`src/rtl/fifo_pkg.sv`:
```
// ---------------------------------------------------------------------------
// fifo_pkg
// Shared definitions for the team FIFO family (sync_fifo, async FIFO).
//   clog2       : pointer-width helper, never returns less than 1
//   FWFT_OFF/ON : read-mode selector values
//   *_ok        : parameter range checks used at elaboration time
//   fifo_flags_t: decoded status flags bundle
// ---------------------------------------------------------------------------
package fifo_pkg;

  localparam int FWFT_OFF = 0;
  localparam int FWFT_ON  = 1;

  typedef struct packed {
    logic full;
    logic almost_full;
    logic empty;
    logic almost_empty;
  } fifo_flags_t;

  function automatic int clog2(input int value);
    int r;
    int v;
    r = 0;
    v = value - 1;
    while (v > 0) begin
      r = r + 1;
      v = v >> 1;
    end
    return (r < 1) ? 1 : r;
  endfunction

  function automatic bit depth_ok(input int depth);
    return depth >= 2;
  endfunction

  function automatic bit af_level_ok(input int depth, input int af_level);
    return (af_level >= 1) && (af_level <= depth);
  endfunction

  function automatic bit ae_level_ok(input int depth, input int ae_level);
    return (ae_level >= 0) && (ae_level <= depth - 1);
  endfunction

  function automatic bit fwft_ok(input int fwft);
    return (fwft == FWFT_OFF) || (fwft == FWFT_ON);
  endfunction

endpackage

```
`src/rtl/sync_fifo_mem.sv`:
```
// ---------------------------------------------------------------------------
// sync_fifo_mem
// Single-clock flop-array storage for sync_fifo.
//   i_clk    : clock, rising edge
//   i_rst    : synchronous clear of every entry and of the read register
//   i_we     : write strobe (already qualified by the caller)
//   i_waddr  : write address, 0..DEPTH-1
//   i_wdata  : write data
//   i_re     : read strobe (already qualified); used only in registered mode
//   i_raddr  : read address, 0..DEPTH-1
//   o_rdata  : registered (FWFT_OFF) or combinational (FWFT_ON) read data
// ---------------------------------------------------------------------------
module sync_fifo_mem
  import fifo_pkg::*;
#(
  parameter  int D_WIDTH    = 8,
  parameter  int DEPTH      = 16,
  parameter  int FWFT       = FWFT_OFF,
  localparam int ADDR_WIDTH = clog2(DEPTH)
) (
  input  logic                  i_clk,
  input  logic                  i_rst,
  input  logic                  i_we,
  input  logic [ADDR_WIDTH-1:0] i_waddr,
  input  logic [D_WIDTH-1:0]    i_wdata,
  input  logic                  i_re,
  input  logic [ADDR_WIDTH-1:0] i_raddr,
  output logic [D_WIDTH-1:0]    o_rdata
);

  logic [D_WIDTH-1:0] r_mem [DEPTH];

  always_ff @(posedge i_clk) begin
    if (i_rst) begin
      for (int i = 0; i < DEPTH; i++) begin
        r_mem[i] <= '0;
      end
    end else if (i_we) begin
      r_mem[i_waddr] <= i_wdata;
    end
  end

  generate
    if (FWFT == FWFT_ON) begin : g_fwft
      // The head entry is shown directly; the pop strobe only moves the
      // caller's read pointer, so it has no job here.
      logic w_unused_re;
      assign w_unused_re = i_re;
      assign o_rdata     = r_mem[i_raddr];
    end else begin : g_reg
      logic [D_WIDTH-1:0] r_rdata;
      always_ff @(posedge i_clk) begin
        if (i_rst) begin
          r_rdata <= '0;
        end else if (i_re) begin
          r_rdata <= r_mem[i_raddr];
        end
      end
      assign o_rdata = r_rdata;
    end
  endgenerate

endmodule

```
`src/rtl/sync_fifo.sv`:
```
// ---------------------------------------------------------------------------
// sync_fifo
// Single-clock elastic buffer with arbitrary depth, occupancy count,
// programmable almost-full/almost-empty levels, overflow/underflow pulses
// and selectable first-word-fall-through read.
//   i_clk          : clock, rising edge
//   i_rst          : synchronous reset, active high, dominates w/r requests
//   i_w_en         : write request
//   i_w_data       : write data
//   i_r_en         : read (pop) request
//   o_r_data       : read data
//   o_full         : count == DEPTH
//   o_almost_full  : count >= AF_LEVEL
//   o_empty        : count == 0
//   o_almost_empty : count <= AE_LEVEL
//   o_count        : occupancy 0..DEPTH
//   o_overflow     : one-cycle pulse after a rejected write
//   o_underflow    : one-cycle pulse after a rejected read
// ---------------------------------------------------------------------------
module sync_fifo
  import fifo_pkg::*;
#(
  parameter  int D_WIDTH    = 8,
  parameter  int DEPTH      = 16,
  parameter  int AF_LEVEL   = DEPTH - 2,
  parameter  int AE_LEVEL   = 2,
  parameter  int FWFT       = FWFT_OFF,
  localparam int ADDR_WIDTH = clog2(DEPTH)
) (
  input  logic                  i_clk,
  input  logic                  i_rst,
  input  logic                  i_w_en,
  input  logic [D_WIDTH-1:0]    i_w_data,
  input  logic                  i_r_en,
  output logic [D_WIDTH-1:0]    o_r_data,
  output logic                  o_full,
  output logic                  o_almost_full,
  output logic                  o_empty,
  output logic                  o_almost_empty,
  output logic [ADDR_WIDTH:0]   o_count,
  output logic                  o_overflow,
  output logic                  o_underflow
);

  generate
    if (!depth_ok(DEPTH)) begin : g_bad_depth
      $error("sync_fifo: DEPTH must be at least 2");
    end
    if (!af_level_ok(DEPTH, AF_LEVEL)) begin : g_bad_af
      $error("sync_fifo: AF_LEVEL must be in 1..DEPTH");
    end
    if (!ae_level_ok(DEPTH, AE_LEVEL)) begin : g_bad_ae
      $error("sync_fifo: AE_LEVEL must be in 0..DEPTH-1");
    end
    if (!fwft_ok(FWFT)) begin : g_bad_fwft
      $error("sync_fifo: FWFT must be FWFT_OFF or FWFT_ON");
    end
  endgenerate

  localparam int                  CW       = ADDR_WIDTH + 1;
  localparam logic [ADDR_WIDTH-1:0] LAST_PTR = ADDR_WIDTH'(DEPTH - 1);
  localparam logic [CW-1:0]       FULL_CNT = CW'(DEPTH);
  localparam logic [CW-1:0]       AF_CNT   = CW'(AF_LEVEL);
  localparam logic [CW-1:0]       AE_CNT   = CW'(AE_LEVEL);

  logic [ADDR_WIDTH-1:0] r_wr_ptr;
  logic [ADDR_WIDTH-1:0] r_rd_ptr;
  logic [CW-1:0]         r_count;
  logic                  r_overflow;
  logic                  r_underflow;

  fifo_flags_t           w_flags;
  logic                  w_wr_acc;
  logic                  w_rd_acc;

  // Explicit wrap so non-power-of-two depths never address past the array.
  function automatic logic [ADDR_WIDTH-1:0] ptr_inc(input logic [ADDR_WIDTH-1:0] p);
    return (p == LAST_PTR) ? '0 : p + ADDR_WIDTH'(1);
  endfunction

  // Flags come from the registered count only, never from the requests.
  always_comb begin
    w_flags              = '0;
    w_flags.full         = (r_count == FULL_CNT);
    w_flags.almost_full  = (r_count >= AF_CNT);
    w_flags.empty        = (r_count == '0);
    w_flags.almost_empty = (r_count <= AE_CNT);
  end

  assign w_wr_acc = i_w_en && !w_flags.full;
  assign w_rd_acc = i_r_en && !w_flags.empty;

  always_ff @(posedge i_clk) begin
    if (i_rst) begin
      r_wr_ptr    <= '0;
      r_rd_ptr    <= '0;
      r_count     <= '0;
      r_overflow  <= 1'b0;
      r_underflow <= 1'b0;
    end else begin
      if (w_wr_acc) begin
        r_wr_ptr <= ptr_inc(r_wr_ptr);
      end
      if (w_rd_acc) begin
        r_rd_ptr <= ptr_inc(r_rd_ptr);
      end
      case ({w_wr_acc, w_rd_acc})
        2'b10:   r_count <= r_count + CW'(1);
        2'b01:   r_count <= r_count - CW'(1);
        default: r_count <= r_count;
      endcase
      r_overflow  <= i_w_en && w_flags.full;
      r_underflow <= i_r_en && w_flags.empty;
    end
  end

  sync_fifo_mem #(
    .D_WIDTH (D_WIDTH),
    .DEPTH   (DEPTH),
    .FWFT    (FWFT)
  ) u_mem (
    .i_clk   (i_clk),
    .i_rst   (i_rst),
    .i_we    (w_wr_acc),
    .i_waddr (r_wr_ptr),
    .i_wdata (i_w_data),
    .i_re    (w_rd_acc),
    .i_raddr (r_rd_ptr),
    .o_rdata (o_r_data)
  );

  assign o_full         = w_flags.full;
  assign o_almost_full  = w_flags.almost_full;
  assign o_empty        = w_flags.empty;
  assign o_almost_empty = w_flags.almost_empty;
  assign o_count        = r_count;
  assign o_overflow     = r_overflow;
  assign o_underflow    = r_underflow;

endmodule
```
`config.mk`:
```
export PLATFORM = ihp-sg13g2
export DESIGN_NAME = sync_fifo
export DESIGN_NICKNAME = d
export VERILOG_FILES = /design/src/rtl/fifo_pkg.sv /design/src/rtl/sync_fifo_mem.sv /design/src/rtl/sync_fifo.sv
export SDC_FILE = /design/constraint.sdc
export NUM_CORES = 1
export LEC_CHECK = 0
export ABC_CLOCK_PERIOD_IN_PS = 1700
export BUFFER_PORTS_ARGS = -buffer_cell sg13g2_buf_2
export CORE_AREA = 18 18 311 241
export CTS_CLUSTER_SIZE = 5
export DETAILED_ROUTE_END_ITERATION = 8
export DIE_AREA = 0 0 329 259
export MAX_ROUTING_LAYER = Metal4
export PLACE_DENSITY = 0.47
export SLEW_MARGIN = 20
export SYNTH_ARGS = -nofsm -noshare
export SYNTH_HDL_FRONTEND = slang
export SYNTH_SLANG_ARGS = --single-unit
```
`constraint.sdc`:
```
create_clock -name i_clk -period 1.7 [get_ports i_clk]
set_input_delay 0.085 -clock i_clk [delete_from_list [all_inputs] [get_ports i_clk]]
set_output_delay 0.085 -clock i_clk [all_outputs]
set_load 0.05 [all_outputs]
```
# --- Yosys cells after proc, flatten, opt, wreduce, memory -nomap -nowiden ---
# Memories as Yosys holds them, arrays and structs flattened. A register that Yosys moved wholly into a read port is not among the register bits.
# Index checks and enable logic that the tools add are counted.
op_classes:
  n_reduce_logical: 9
  mux: 11
  eq_ne: 5
  magnitude_cmp: 2
  n_addsub: 4
ops:
  columns: ["operator", "n"]
  rows:
  - ["4-bit 2-to-1 mux", 3]
  - ["5-bit one-hot mux with 2 select lines", 1]
  - ["4-bit by 1-bit adder with 4-bit output (second input constant)", 2]
  - ["4-bit equality test (second input constant)", 2]
  - ["8-bit 2-to-1 mux", 1]
  - ["8-bit OR reduction", 1]
  - ["1-bit 2-to-1 mux", 6]
  - ["5-bit by 1-bit adder with 5-bit output (second input constant)", 1]
  - ["5-bit equality test (second input constant)", 1]
  - ["5-bit by 4-bit >= comparator with 1-bit output (second input constant)", 1]
  - ["5-bit by 2-bit <= comparator with 1-bit output (second input constant)", 1]
  - ["5-bit zero test", 1]
  - ["5-bit by 1-bit subtractor with 5-bit output (second input constant)", 1]
  - ["1-bit logical AND", 4]
  - ["2-bit by 1-bit equality test with 1-bit output (second input constant)", 1]
  - ["2-bit equality test (second input constant)", 1]
  - ["1-bit zero test", 2]
  - ["2-bit nonzero test", 1]
totals:
  n_memories: 1
  mem_bits_rw: 128
  regBits: 15
mem_list:
  columns: ["memory", "words", "width", "rd", "rd_ports_with_merged_regs", "wr", "line_no", "rtl"]
  rows:
  - ["u_mem.r_mem", 16, 8, 1, 1, 16, "sync_fifo_mem.sv:31", "logic [D_WIDTH-1:0] r_mem [DEPTH];"]

# --- Depth between registers and ports, before layout ---
# Gate-level depths: netlist (run 1).
logic_depth:
  word_depth: 8
  mapped_depth: 8
  mapped_depth_nobuf: 4

# --- Cells and area by module ---
# A second synthesis (run 1) with hierarchy kept.
unflattened:
  hier_cells: 780
  hier_area_um2: 14529.3
modules_own_cells:
  columns: ["module", "seq_area_each_um2", "cells_per_inst", "area_each_um2", "instances"]
  rows:
  - ["sync_fifo_mem", 6662.5, 675, 12889.0, 1]
  - ["sync_fifo", 734.8, 105, 1640.2, 1]

# --- Worst setup path after synthesis (run 1) ---
# OpenSTA, ideal clock, no wires.
synth_path:
  path_type: "flip-flop to flip-flop"
  start: "reg r_count[0], in the netlist o_count[0]"
  end: "mem u_mem.r_mem[11][0]"
  path_stages_with_launch: 9
  setup_ns: 0.122
  arrival_time_ns: 1.238
  period_less_slack_ns: 1.361
  slack_ns: 0.339
  path_cell_list: "dfrbpq_1 > buf_16 > or4_1 > buf_8 > o21ai_1 > buf_4 > nor4_2 > buf_8 > mux2_1"
synth_rtl:
  columns: ["item", "line_no", "rtl"]
  rows:
  - ["start, declared", "sync_fifo.sv:68", "logic [CW-1:0] r_count;"]
  - ["start signal, assigned", "sync_fifo.sv:108", "2'b10: r_count <= r_count + CW'(1);"]
  - ["start signal, assigned", "sync_fifo.sv:109", "2'b01: r_count <= r_count - CW'(1);"]
  - ["start signal, assigned", "sync_fifo.sv:110", "default: r_count <= r_count;"]
  - ["end, declared", "sync_fifo_mem.sv:31", null]

==> flow_summary.json, run 1 <==
{
  "chipHeight_um": 259,
  "vias": 5374,
  "pwr-share-clk": 0.474,
  "leakage_nw": 2980,
  "dp_hpwl_mm": 21.0,
  "clkSinkCount": 151,
  "antenna_found_initial": 0,
  "crit_type": "flop to flop",
  "end_kind": "flop",
  "area.growth.synth_to_final_pct": 24.1,
  "slew_headroom": 0.696,
  "worst_setup_path_start_kind": "flop",
  "hold_viol": 0,
  "setup_tns_ns": 0,
  "drtIter0Drc": 159,
  "cp.arrival_ns": 1.71,
  "drv_fanout": 1,
  "ant_nets": 0,
  "clock_skew_ns": 0.00793,
  "crit_fanout": 8,
  "drc": 0,
  "netlist_area_mm2": 0.0146,
  "slowest_stage": "nor4_2",
  "design.core.area_mm2": 0.0641,
  "io-pin-count": 31,
  "critical_path_buf_inv_count": 1,
  "drtPass1Iterations": 4,
  "cts-resized-gates": 0,
  "cp_cell_sequence": "or4_1 > o21ai_1 > buf_8 > nor4_2 > mux2_1",
  "multi_input_area_mm2": 0.00621,
  "grt_setup_unrepaired": "true",
  "wl_metal2_mm": 14.5,
  "final_cell_area_mm2": 0.0181,
  "cts_root_buf": "buf_16",
  "cts_buffers": 49,
  "place_ws_ns": 0.0865,
  "grt_pass1_vias": 6142,
  "wl_per_cell_um": 30.7,
  "viasPerCell": 5.76,
  "final_util": 0.283,
  "track_usage": 0.0631,
  "routed_wl_mm": 28.6,
  "port_buffers": 30,
  "grt_overflow": 0,
  "layout_common_cells": "dfrbpq_1, tiehi, nor2b_1, mux2_1, buf_1",
  "cts_buffer_depth": 3,
  "tritoncts": "done",
  "worstMarginPinSlew_ns": 0.763,
  "required_ns": 1.87,
  "grt_pass1_wl_mm": 43.5,
  "layout-drive-gt1-share": 0.116,
  "p_sw_mw": 2.32,
  "yosysSeqAreaShare": 0.506,
  "critPathTopFamily": "simple AND/OR/NAND/NOR gates",
  "regArea_mm2": 0.00740,
  "fmax_mhz": 647,
  "start_util": 0.228,
  "dp_cells": 870,
  "gp_congestion": 0.547,
  "placed_cell_area_mm2": 0.0158,
  "finalNetCount": 938,
  "setup_viol": 0,
  "clk_pin_slew_worst_paths_ns": 0.02,
  "pwr_density_cell_mw_per_mm2": 665,
  "hold_class": "primary input to flop",
  "cts_max_level": 5,
  "ir_worst_vdd_mv": 11.9,
  "row_count": 58,
  "synth-seq-cells": 151,
  "n_tap_cell": 0,
  "synth_area_per_cell_um2": 21.5,
  "timing.final.crit_period_ns": 1.55,
  "fin_cells": 933,
  "diodes": 0,
  "yosysWarnings": 1,
  "seq_power_share": 0.418,
  "n_fill_cell": 4215,
  "status": "finished, violations left",
  "swShare": 0.193,
  "route.metal3.wl_mm": 14.1,
  "fin_ws_ns": 0.154,
  "metal4_length_um": 57,
  "violations": "fanout limit",
  "fp.dieW_um": 329,
  "synth_cell_types": 33,
  "clk-insertion-delay-late_ns": 0.29,
  "p_int_mw": 9.74,
  "max_stage_delay_ns": 0.53,
  "grt_start_max_net_pins": 17,
  "syn_inst": 680,
  "pwr-share-comb": 0.108,
  "drv_cap": 0,
  "dieArea_mm2": 0.0852,
  "drv_slew": 0,
  "post-route-period-util": 0.910
}
-- synthesized netlist by cell type, drive strengths merged --
cell type / number / share of area
nand3b: 1 / 0.00087
buf: 78 / 0.064
nand2: 20 / 0.0099
nand4: 18 / 0.013
a21o: 10 / 0.0087
nand3: 11 / 0.0068
a22oi: 17 / 0.013
nor3: 7 / 0.0053
tiehi: 1 / 0.00050
nor2b: 127 / 0.079
nand2b: 2 / 0.0012
inv: 12 / 0.0046
or2: 4 / 0.0025
mux4: 32 / 0.083
mux2: 127 / 0.16
or3: 1 / 0.00087
o21ai: 17 / 0.011
dfrbpq: 151 / 0.51
and2: 4 / 0.0025
nor4: 6 / 0.0082
or4: 2 / 0.0020
nor2: 16 / 0.0082
xnor2: 2 / 0.0020
a21oi: 14 / 0.0091
-- path summary, 6_finish.rpt --
| kind | from | endpoint | slack (ns) | depth (start not counted) |
|---|---|---|---|---|
| hold reg to reg | u_mem.o_rdata[1] | u_mem.o_rdata[1] | 0.30 | 2 |
| setup reg to reg | o_count[2] | u_mem.r_mem[13][4] | 0.15 | 5 |
| hold / removal | i_w_data[0] | u_mem.r_mem[10][0] | 0.03 | 2 |
| setup / recovery | o_count[2] | u_mem.r_mem[13][4] | 0.15 | 5 |
-- area by class of cell --
class,count,share of cell area
repair buffers,123,0.0606
clock inverters,9,0.00270
inverters,12,0.00370
clock buffers,49,0.123
flip-flops and latches,151,0.408
tie cells,151,0.0604
multi-input cells,438,0.342
-- layer usage --
layer   vias to the layer above  track usage  share of wire
Metal4                        0            0         0.0020
Metal2                     2478        0.101           0.51
Metal1                     2880            -              -
Metal5                        -            -              0
Metal3                       16       0.0829           0.49
-- power groups by stage --
stage / sequential (mW) / combinational, mW / clock, mW
2_1_floorplan: 5.15 / 0.999 / 0
3_3_place_gp: 5.08 / 1.30 / 0
3_5_place_dp: 5.08 / 1.30 / 0
4_1_cts: 5.05 / 1.31 / 5.78
5_1_grt: 5.06 / 1.42 / 5.95
6_report: 5.05 / 1.30 / 5.71
-- worst register-to-register path: stages, from the launching register on --
cell and delay [ns]:
dfrbpq_1 0.23, or4_1 0.13, o21ai_1 0.13, buf_8 0.12
nor4_2 0.53, mux2_1 0.28
-- kinds of logic (layout without fill, tap and decap cells) --
family	Yosys count	count (layout)	synth area share
mux	159	159	0.241
flops	151	151	0.506
simple gates	219	219	0.141
compound gates	58	58	0.0409
buf+inv	90	193	0.0687
other cells	1	151	0.000497
xor+xnor	2	2	0.00199
-- sequential cells by signal, indices dropped and copies added, names as in the netlist --
signal and cells:
r_rd_ptr 4, o_count 5, u_mem.r_mem 128, r_wr_ptr 4, o_underflow 1, o_overflow 1
u_mem.o_rdata 8
-- through the flow --
| stage | power [mW] | hold slack, ns |
|---|---|---|
| after global routing | 12.4 | 0.0149 |
| after global placement | 6.38 | 0.286 |
| after CTS | 12.1 | 0.00562 |
| after floorplan | 6.15 | 0.213 |
| after detailed placement | 6.38 | 0.293 |
| final | 12.1 | 0.0329 |
-- what timing repair did --
| action | 4_1_cts | 5_1_grt |
|---|---|---|
| endpoints found under the setup margin | 0 | 9 |
| hold endpoints to repair | 4 | 0 |
| hold buffers | 2 | 0 |
| setup buffers | 0 | 3 |
Note: power is estimated with default switching activity, not from simulation.
==> run 2: changes to the inputs <==
Settings changed: BUFFER_PORTS_ARGS -buffer_cell sg13g2_buf_2 to unset, DONT_BUFFER_PORTS set to 1, PLACE_DENSITY 0.47 to 0.46.
==> run 2 against run 1 <==
Net effect:
- the flow finishes with violations (hold timing, fanout limit)
- die area unchanged
- critical path depth unchanged
- combinational power decreased by 8%
- worst hold slack got worse by 0.095 ns
- non-clock buffer count decreased by 49
- via count decreased by 3.5%
- utilization decreased by 0.55 points
- total power decreased by 0.76%
- clock power about the same
- sequential share of layout area increased by 0.82 points
- global-route usage increased by 0.096 points
- critical path type unchanged
- largest cell class unchanged
==> flow_summary.json, run 2 (synthesized netlist as in run 1, its figures left out) <==
{
  "status": "finished, violations left",
  "violations": "hold timing, fanout limit",
  "wl_metal2_mm": 14.2,
  "crit_type": "flop to flop",
  "finalPower_mw": 12.0,
  "clk_pin_slew_worst_paths_ns": 0.02,
  "pwr_density_cell_mw_per_mm2": 673,
  "gp_congestion": 0.546,
  "start_util": 0.228,
  "drv_cap": 0,
  "cts_root_buf": "buf_16",
  "regArea_mm2": 0.00740,
  "finalNetCount": 889,
  "grt_start_max_net_pins": 148,
  "clkSinkCount": 151,
  "worstMarginPinSlew_ns": 0.760,
  "drc": 0,
  "vias": 5184,
  "setup_tns_ns": 0,
  "hold_viol": 21,
  "grt_overflow": 0,
  "metal4_length_um": 371,
  "routed_wl_mm": 30.1,
  "n_tap_cell": 0,
  "port_buffers": 0,
  "track_usage": 0.0640,
  "wl_per_cell_um": 33.9,
  "cp-startpoint": "o_count[4]",
  "reg2reg_depth": 5,
  "reg2reg_from": "o_count[4]",
  "post-route-period-util": 0.898,
  "n_fill_cell": 4205,
  "clock_skew_ns": 0.00799,
  "ir_worst_vdd_mv": 8.21,
  "row_count": 58,
  "setup_viol": 0,
  "dp_hpwl_mm": 19.8,
  "grt_pass1_wl_mm": 43.4,
  "layout-drive-gt1-share": 0.0894,
  "grt_pass1_vias": 5658,
  "fp.dieW_um": 329,
  "io-pin-count": 31,
  "hold_class": "primary input to flop",
  "fmax_mhz": 655,
  "worst_setup_path_start_kind": "flop",
  "layout_common_cells": "dfrbpq_1, tiehi, nor2b_1, mux2_1, buf_16",
  "required_ns": 1.87,
  "grt_setup_unrepaired": "false",
  "cts_buffers": 49,
  "multi_input_area_mm2": 0.00621,
  "drtIter0Drc": 140,
  "cts_buffer_depth": 3,
  "area.growth.synth_to_final_pct": 21.7,
  "ant_nets": 0,
  "tritoncts": "done",
  "leakage_nw": 3010,
  "largest_register": "u_mem.r_mem",
  "end_kind": "flop",
  "clk-insertion-delay-late_ns": 0.29,
  "dieArea_mm2": 0.0852,
  "holdPathStages": 1,
  "hold_ws_ns": -0.0617,
  "drv_slew": 0,
  "cts_max_level": 5,
  "route.metal3.wl_mm": 15.6,
  "largest_reg_flops": 128,
  "slew_headroom": 0.697,
  "cp.arrival_ns": 1.69,
  "min_from": "i_rst",
  "chipHeight_um": 259,
  "crit_fanout": 8,
  "design.core.area_mm2": 0.0641,
  "drv_fanout": 1,
  "antenna_found_initial": 5,
  "timing.final.crit_period_ns": 1.53,
  "viasPerCell": 5.83,
  "drtPass1Iterations": 4
}
[run 2: changes by cell type in the layout (fill, tap and decap cells not counted)]
cell           delta
buf_2            -26
buf_16            -1
buf_4             -1
buf_8             -1
buf_1            -29
antennanp         +5
dlygate4sd3_1     +9
[run 2: per-stage QoR]
step	hold slack [ns]	cell area, um2	setup WS, ns	util	std cells
3_3_place_gp	0.229	15200	0.0651	0.237	798
3_5_place_dp	0.228	15200	0.0491	0.237	798
2_1_floorplan	0.213	15700	0.339	-	830
4_1_cts	0.00689	17600	0.0283	0.275	867
5_1_grt	0.0117	17800	0.00656	0.277	889
6_report	-0.0617	17800	0.174	0.277	889
[run 2: metal layers]
metal   part of all wire  global-route usage
Metal2              0.47              0.0972
Metal5                 0                   -
Metal4             0.012            0.000406
Metal3              0.52              0.0879
[run 2: worst max-delay path: stages (launching register included)]
cell      delay, ns
dfrbpq_1       0.23
inv_1          0.10
o21ai_1        0.14
buf_8          0.12
nor4_2         0.53
mux2_1         0.28
[run 2: timing repair]
action | CTS | global route
hold buffers | 11 | 0
gates resized for setup | 0 | 0
endpoints found under the hold margin | 134 | 0
setup buffers | 0 | 1
endpoints found under the setup margin | 0 | 16
[run 2: path summary, 6_finish.rpt]
path	slack [ns]	to
setup / recovery	0.17	u_mem.r_mem[9][7]
hold / removal	-0.06	u_mem.o_rdata[5]
setup reg to reg	0.17	u_mem.r_mem[9][7]
hold reg to reg	0.30	u_mem.r_mem[7][3]
[run 2: power breakdown]
part	switching (mW)	internal, mW
sequential	0.0986	4.98
combinational	0.677	0.509
clock	1.52	4.19
[run 2: final cells by class]
class                           count  share of cell area
Clock inverter                      9             0.00275
Multi-Input combinational cell    438               0.349
Tie cell                          151              0.0616
Sequential cell                   151               0.416
Timing Repair Buffer               74              0.0403
Inverter                           12             0.00378
Antenna cell                        5             0.00153
Clock buffer                       49               0.125
==> run 3: changes to the inputs <==
Settings changed: CORE_AREA 18 18 311 241 to 18 18 240 188, DIE_AREA 0 0 329 259 to 0 0 258 206, PLACE_DENSITY 0.46 to 0.66.
==> run 3 against run 2 <==
Net effect:
- clock skew is 0.0099 ns higher
- highest routed layer unchanged
- combinational power is 5% lower
- first-iteration DRC count up 120%
- largest power group is now registers
- the run still ends with hold timing, fanout limit unresolved
==> flow_summary.json, run 3 (synthesized netlist as in run 1, its figures left out) <==
{
  "min_from": "i_rst",
  "violations": "hold timing, fanout limit",
  "fin_cells": 893,
  "cts-resized-gates": 0,
  "reg2reg_from": "o_count[0]",
  "hold_ws_ns": -0.0813,
  "largest_reg_flops": 128,
  "wl_per_cell_um": 29.2,
  "drv_cap": 0,
  "p_sw_mw": 1.97,
  "crit_fanout": 8,
  "largest_register": "u_mem.r_mem",
  "start_util": 0.396,
  "grt_start_max_net_pins": 137,
  "end_kind": "flop",
  "cp-startpoint": "o_count[0]",
  "finalNetCount": 898,
  "hold_viol": 106,
  "io-pin-count": 31,
  "ant_nets": 0,
  "swShare": 0.192,
  "route.metal3.wl_mm": 12.2,
  "required_ns": 1.95,
  "clk-insertion-delay-late_ns": 0.38,
  "timing.final.crit_period_ns": 1.56,
  "cts_root_buf": "buf_8",
  "clk_pin_slew_worst_paths_ns": 0.03,
  "holdPathStages": 2,
  "diodes": 0,
  "port_buffers": 0,
  "tritoncts": "done",
  "dp_cells": 788,
  "finalPower_mw": 10.2,
  "dp_hpwl_mm": 16.7,
  "wl_metal2_mm": 13.6,
  "grt_overflow": 0,
  "grt_pass1_wl_mm": 38.1,
  "area.growth.synth_to_final_pct": 17.7,
  "chipHeight_um": 206,
  "vias": 5268,
  "worstMarginPinSlew_ns": 0.841,
  "post-route-period-util": 0.916,
  "antenna_found_initial": 0,
  "pwr-share-clk": 0.394,
  "crit_type": "flop to flop",
  "ir_worst_vdd_mv": 7.94,
  "pwr_density_cell_mw_per_mm2": 595,
  "routed_wl_mm": 26.1,
  "slew_headroom": 0.665,
  "r2r_end": "u_mem.r_mem[8][5]",
  "n_tap_cell": 0,
  "fp.dieW_um": 258,
  "layout_common_cells": "dfrbpq_1, tiehi, nor2b_1, mux2_1, buf_1",
  "fmax_mhz": 642,
  "status": "finished, violations left",
  "design.core.area_mm2": 0.0369,
  "gp_congestion": 0.535,
  "clock_skew_ns": 0.0179,
  "viasPerCell": 5.90,
  "worst_setup_path_start_kind": "flop",
  "cts_max_level": 5,
  "drv_slew": 0,
  "hold_class": "primary input to flop",
  "seq_power_share": 0.496,
  "cp.arrival_ns": 1.80,
  "grt_setup_unrepaired": "false",
  "metal4_length_um": 351,
  "setup_viol": 0,
  "drc": 0,
  "cts_buffer_depth": 3,
  "leakage_nw": 1330,
  "p_int_mw": 8.27,
  "drtIter0Drc": 311,
  "reg2reg_setup_slack_ns": 0.14,
  "clkSinkCount": 151,
  "whs_endpoint": "u_mem.r_mem[11][5]",
  "dieArea_mm2": 0.0531,
  "drtPass1Iterations": 5,
  "layout-drive-gt1-share": 0.0840,
  "row_count": 44,
  "cts_buffers": 49,
  "reg2reg_depth": 4,
  "grt_pass1_vias": 5478,
  "pwr-share-comb": 0.110,
  "track_usage": 0.0867,
  "drv_fanout": 2
}
==> run 3: final cells by class <==
type	count	area (um2)
Timing Repair Buffer	83	876
Multi-Input combinational cell	438	6210
Sequential cell	151	7400
Fill cell	2081	19700
Inverter	12	67.1
Clock inverter	9	49.0
Tie cell	151	1100
Clock buffer	49	1500
==> run 3: worst max-delay path by stage <==
stage / end
3_5_place_dp: u_mem.r_mem[9][2]
4_1_cts: u_mem.r_mem[9][1]
6_report: u_mem.r_mem[8][5]
5_1_grt: u_mem.r_mem[4][1]
2_1_floorplan: u_mem.r_mem[11][0]
3_3_place_gp: u_mem.r_mem[9][4]
==> run 3: layer usage <==
| metal | GRT usage | part of all wire | vias to the layer above |
|---|---|---|---|
| Metal5 | - | 0 | - |
| Metal4 | 0 | 0.013 | 0 |
| Metal3 | 0.110 | 0.47 | 67 |
| Metal2 | 0.145 | 0.52 | 2403 |
| Metal1 | - | - | 2798 |
==> run 3: power by group through the flow <==
stage / registers (mW) / clock network [mW] / logic (mW)
2_1_floorplan: 5.15 / 0 / 0.999
3_3_place_gp: 5.12 / 0 / 1.03
3_5_place_dp: 5.12 / 0 / 1.04
4_1_cts: 5.08 / 4.06 / 1.09
5_1_grt: 5.08 / 4.23 / 1.21
6_report: 5.07 / 4.03 / 1.13
==> run 3: stage by stage <==
step	util	hold slack, ns	cell area [um2]	setup TNS, ns	setup WS [ns]
2_1_floorplan	-	0.213	15700	0	0.339
3_3_place_gp	0.408	0.215	15100	-0.00661	-0.00468
3_5_place_dp	0.408	0.220	15100	0	0.0129
4_1_cts	0.456	0.0101	16800	0	0.00820
5_1_grt	0.466	0.000693	17200	0	0.00243
6_report	0.466	-0.0813	17200	0	0.142
==> run 3: critical path: stages (launching register included) <==
cell and delay [ns]:
dfrbpq_1 0.20, nor4_2 0.06, nand2_1 0.16, nand4_1 0.74
mux2_1 0.27
==> run 3: repair_timing <==
| item | 4_1_cts | 5_1_grt |
|---|---|---|
| hold buffers | 12 | 5 |
| setup endpoints to repair | 0 | 50 |
| setup buffers | 0 | 11 |
| endpoints found under the hold margin | 145 | 7 |
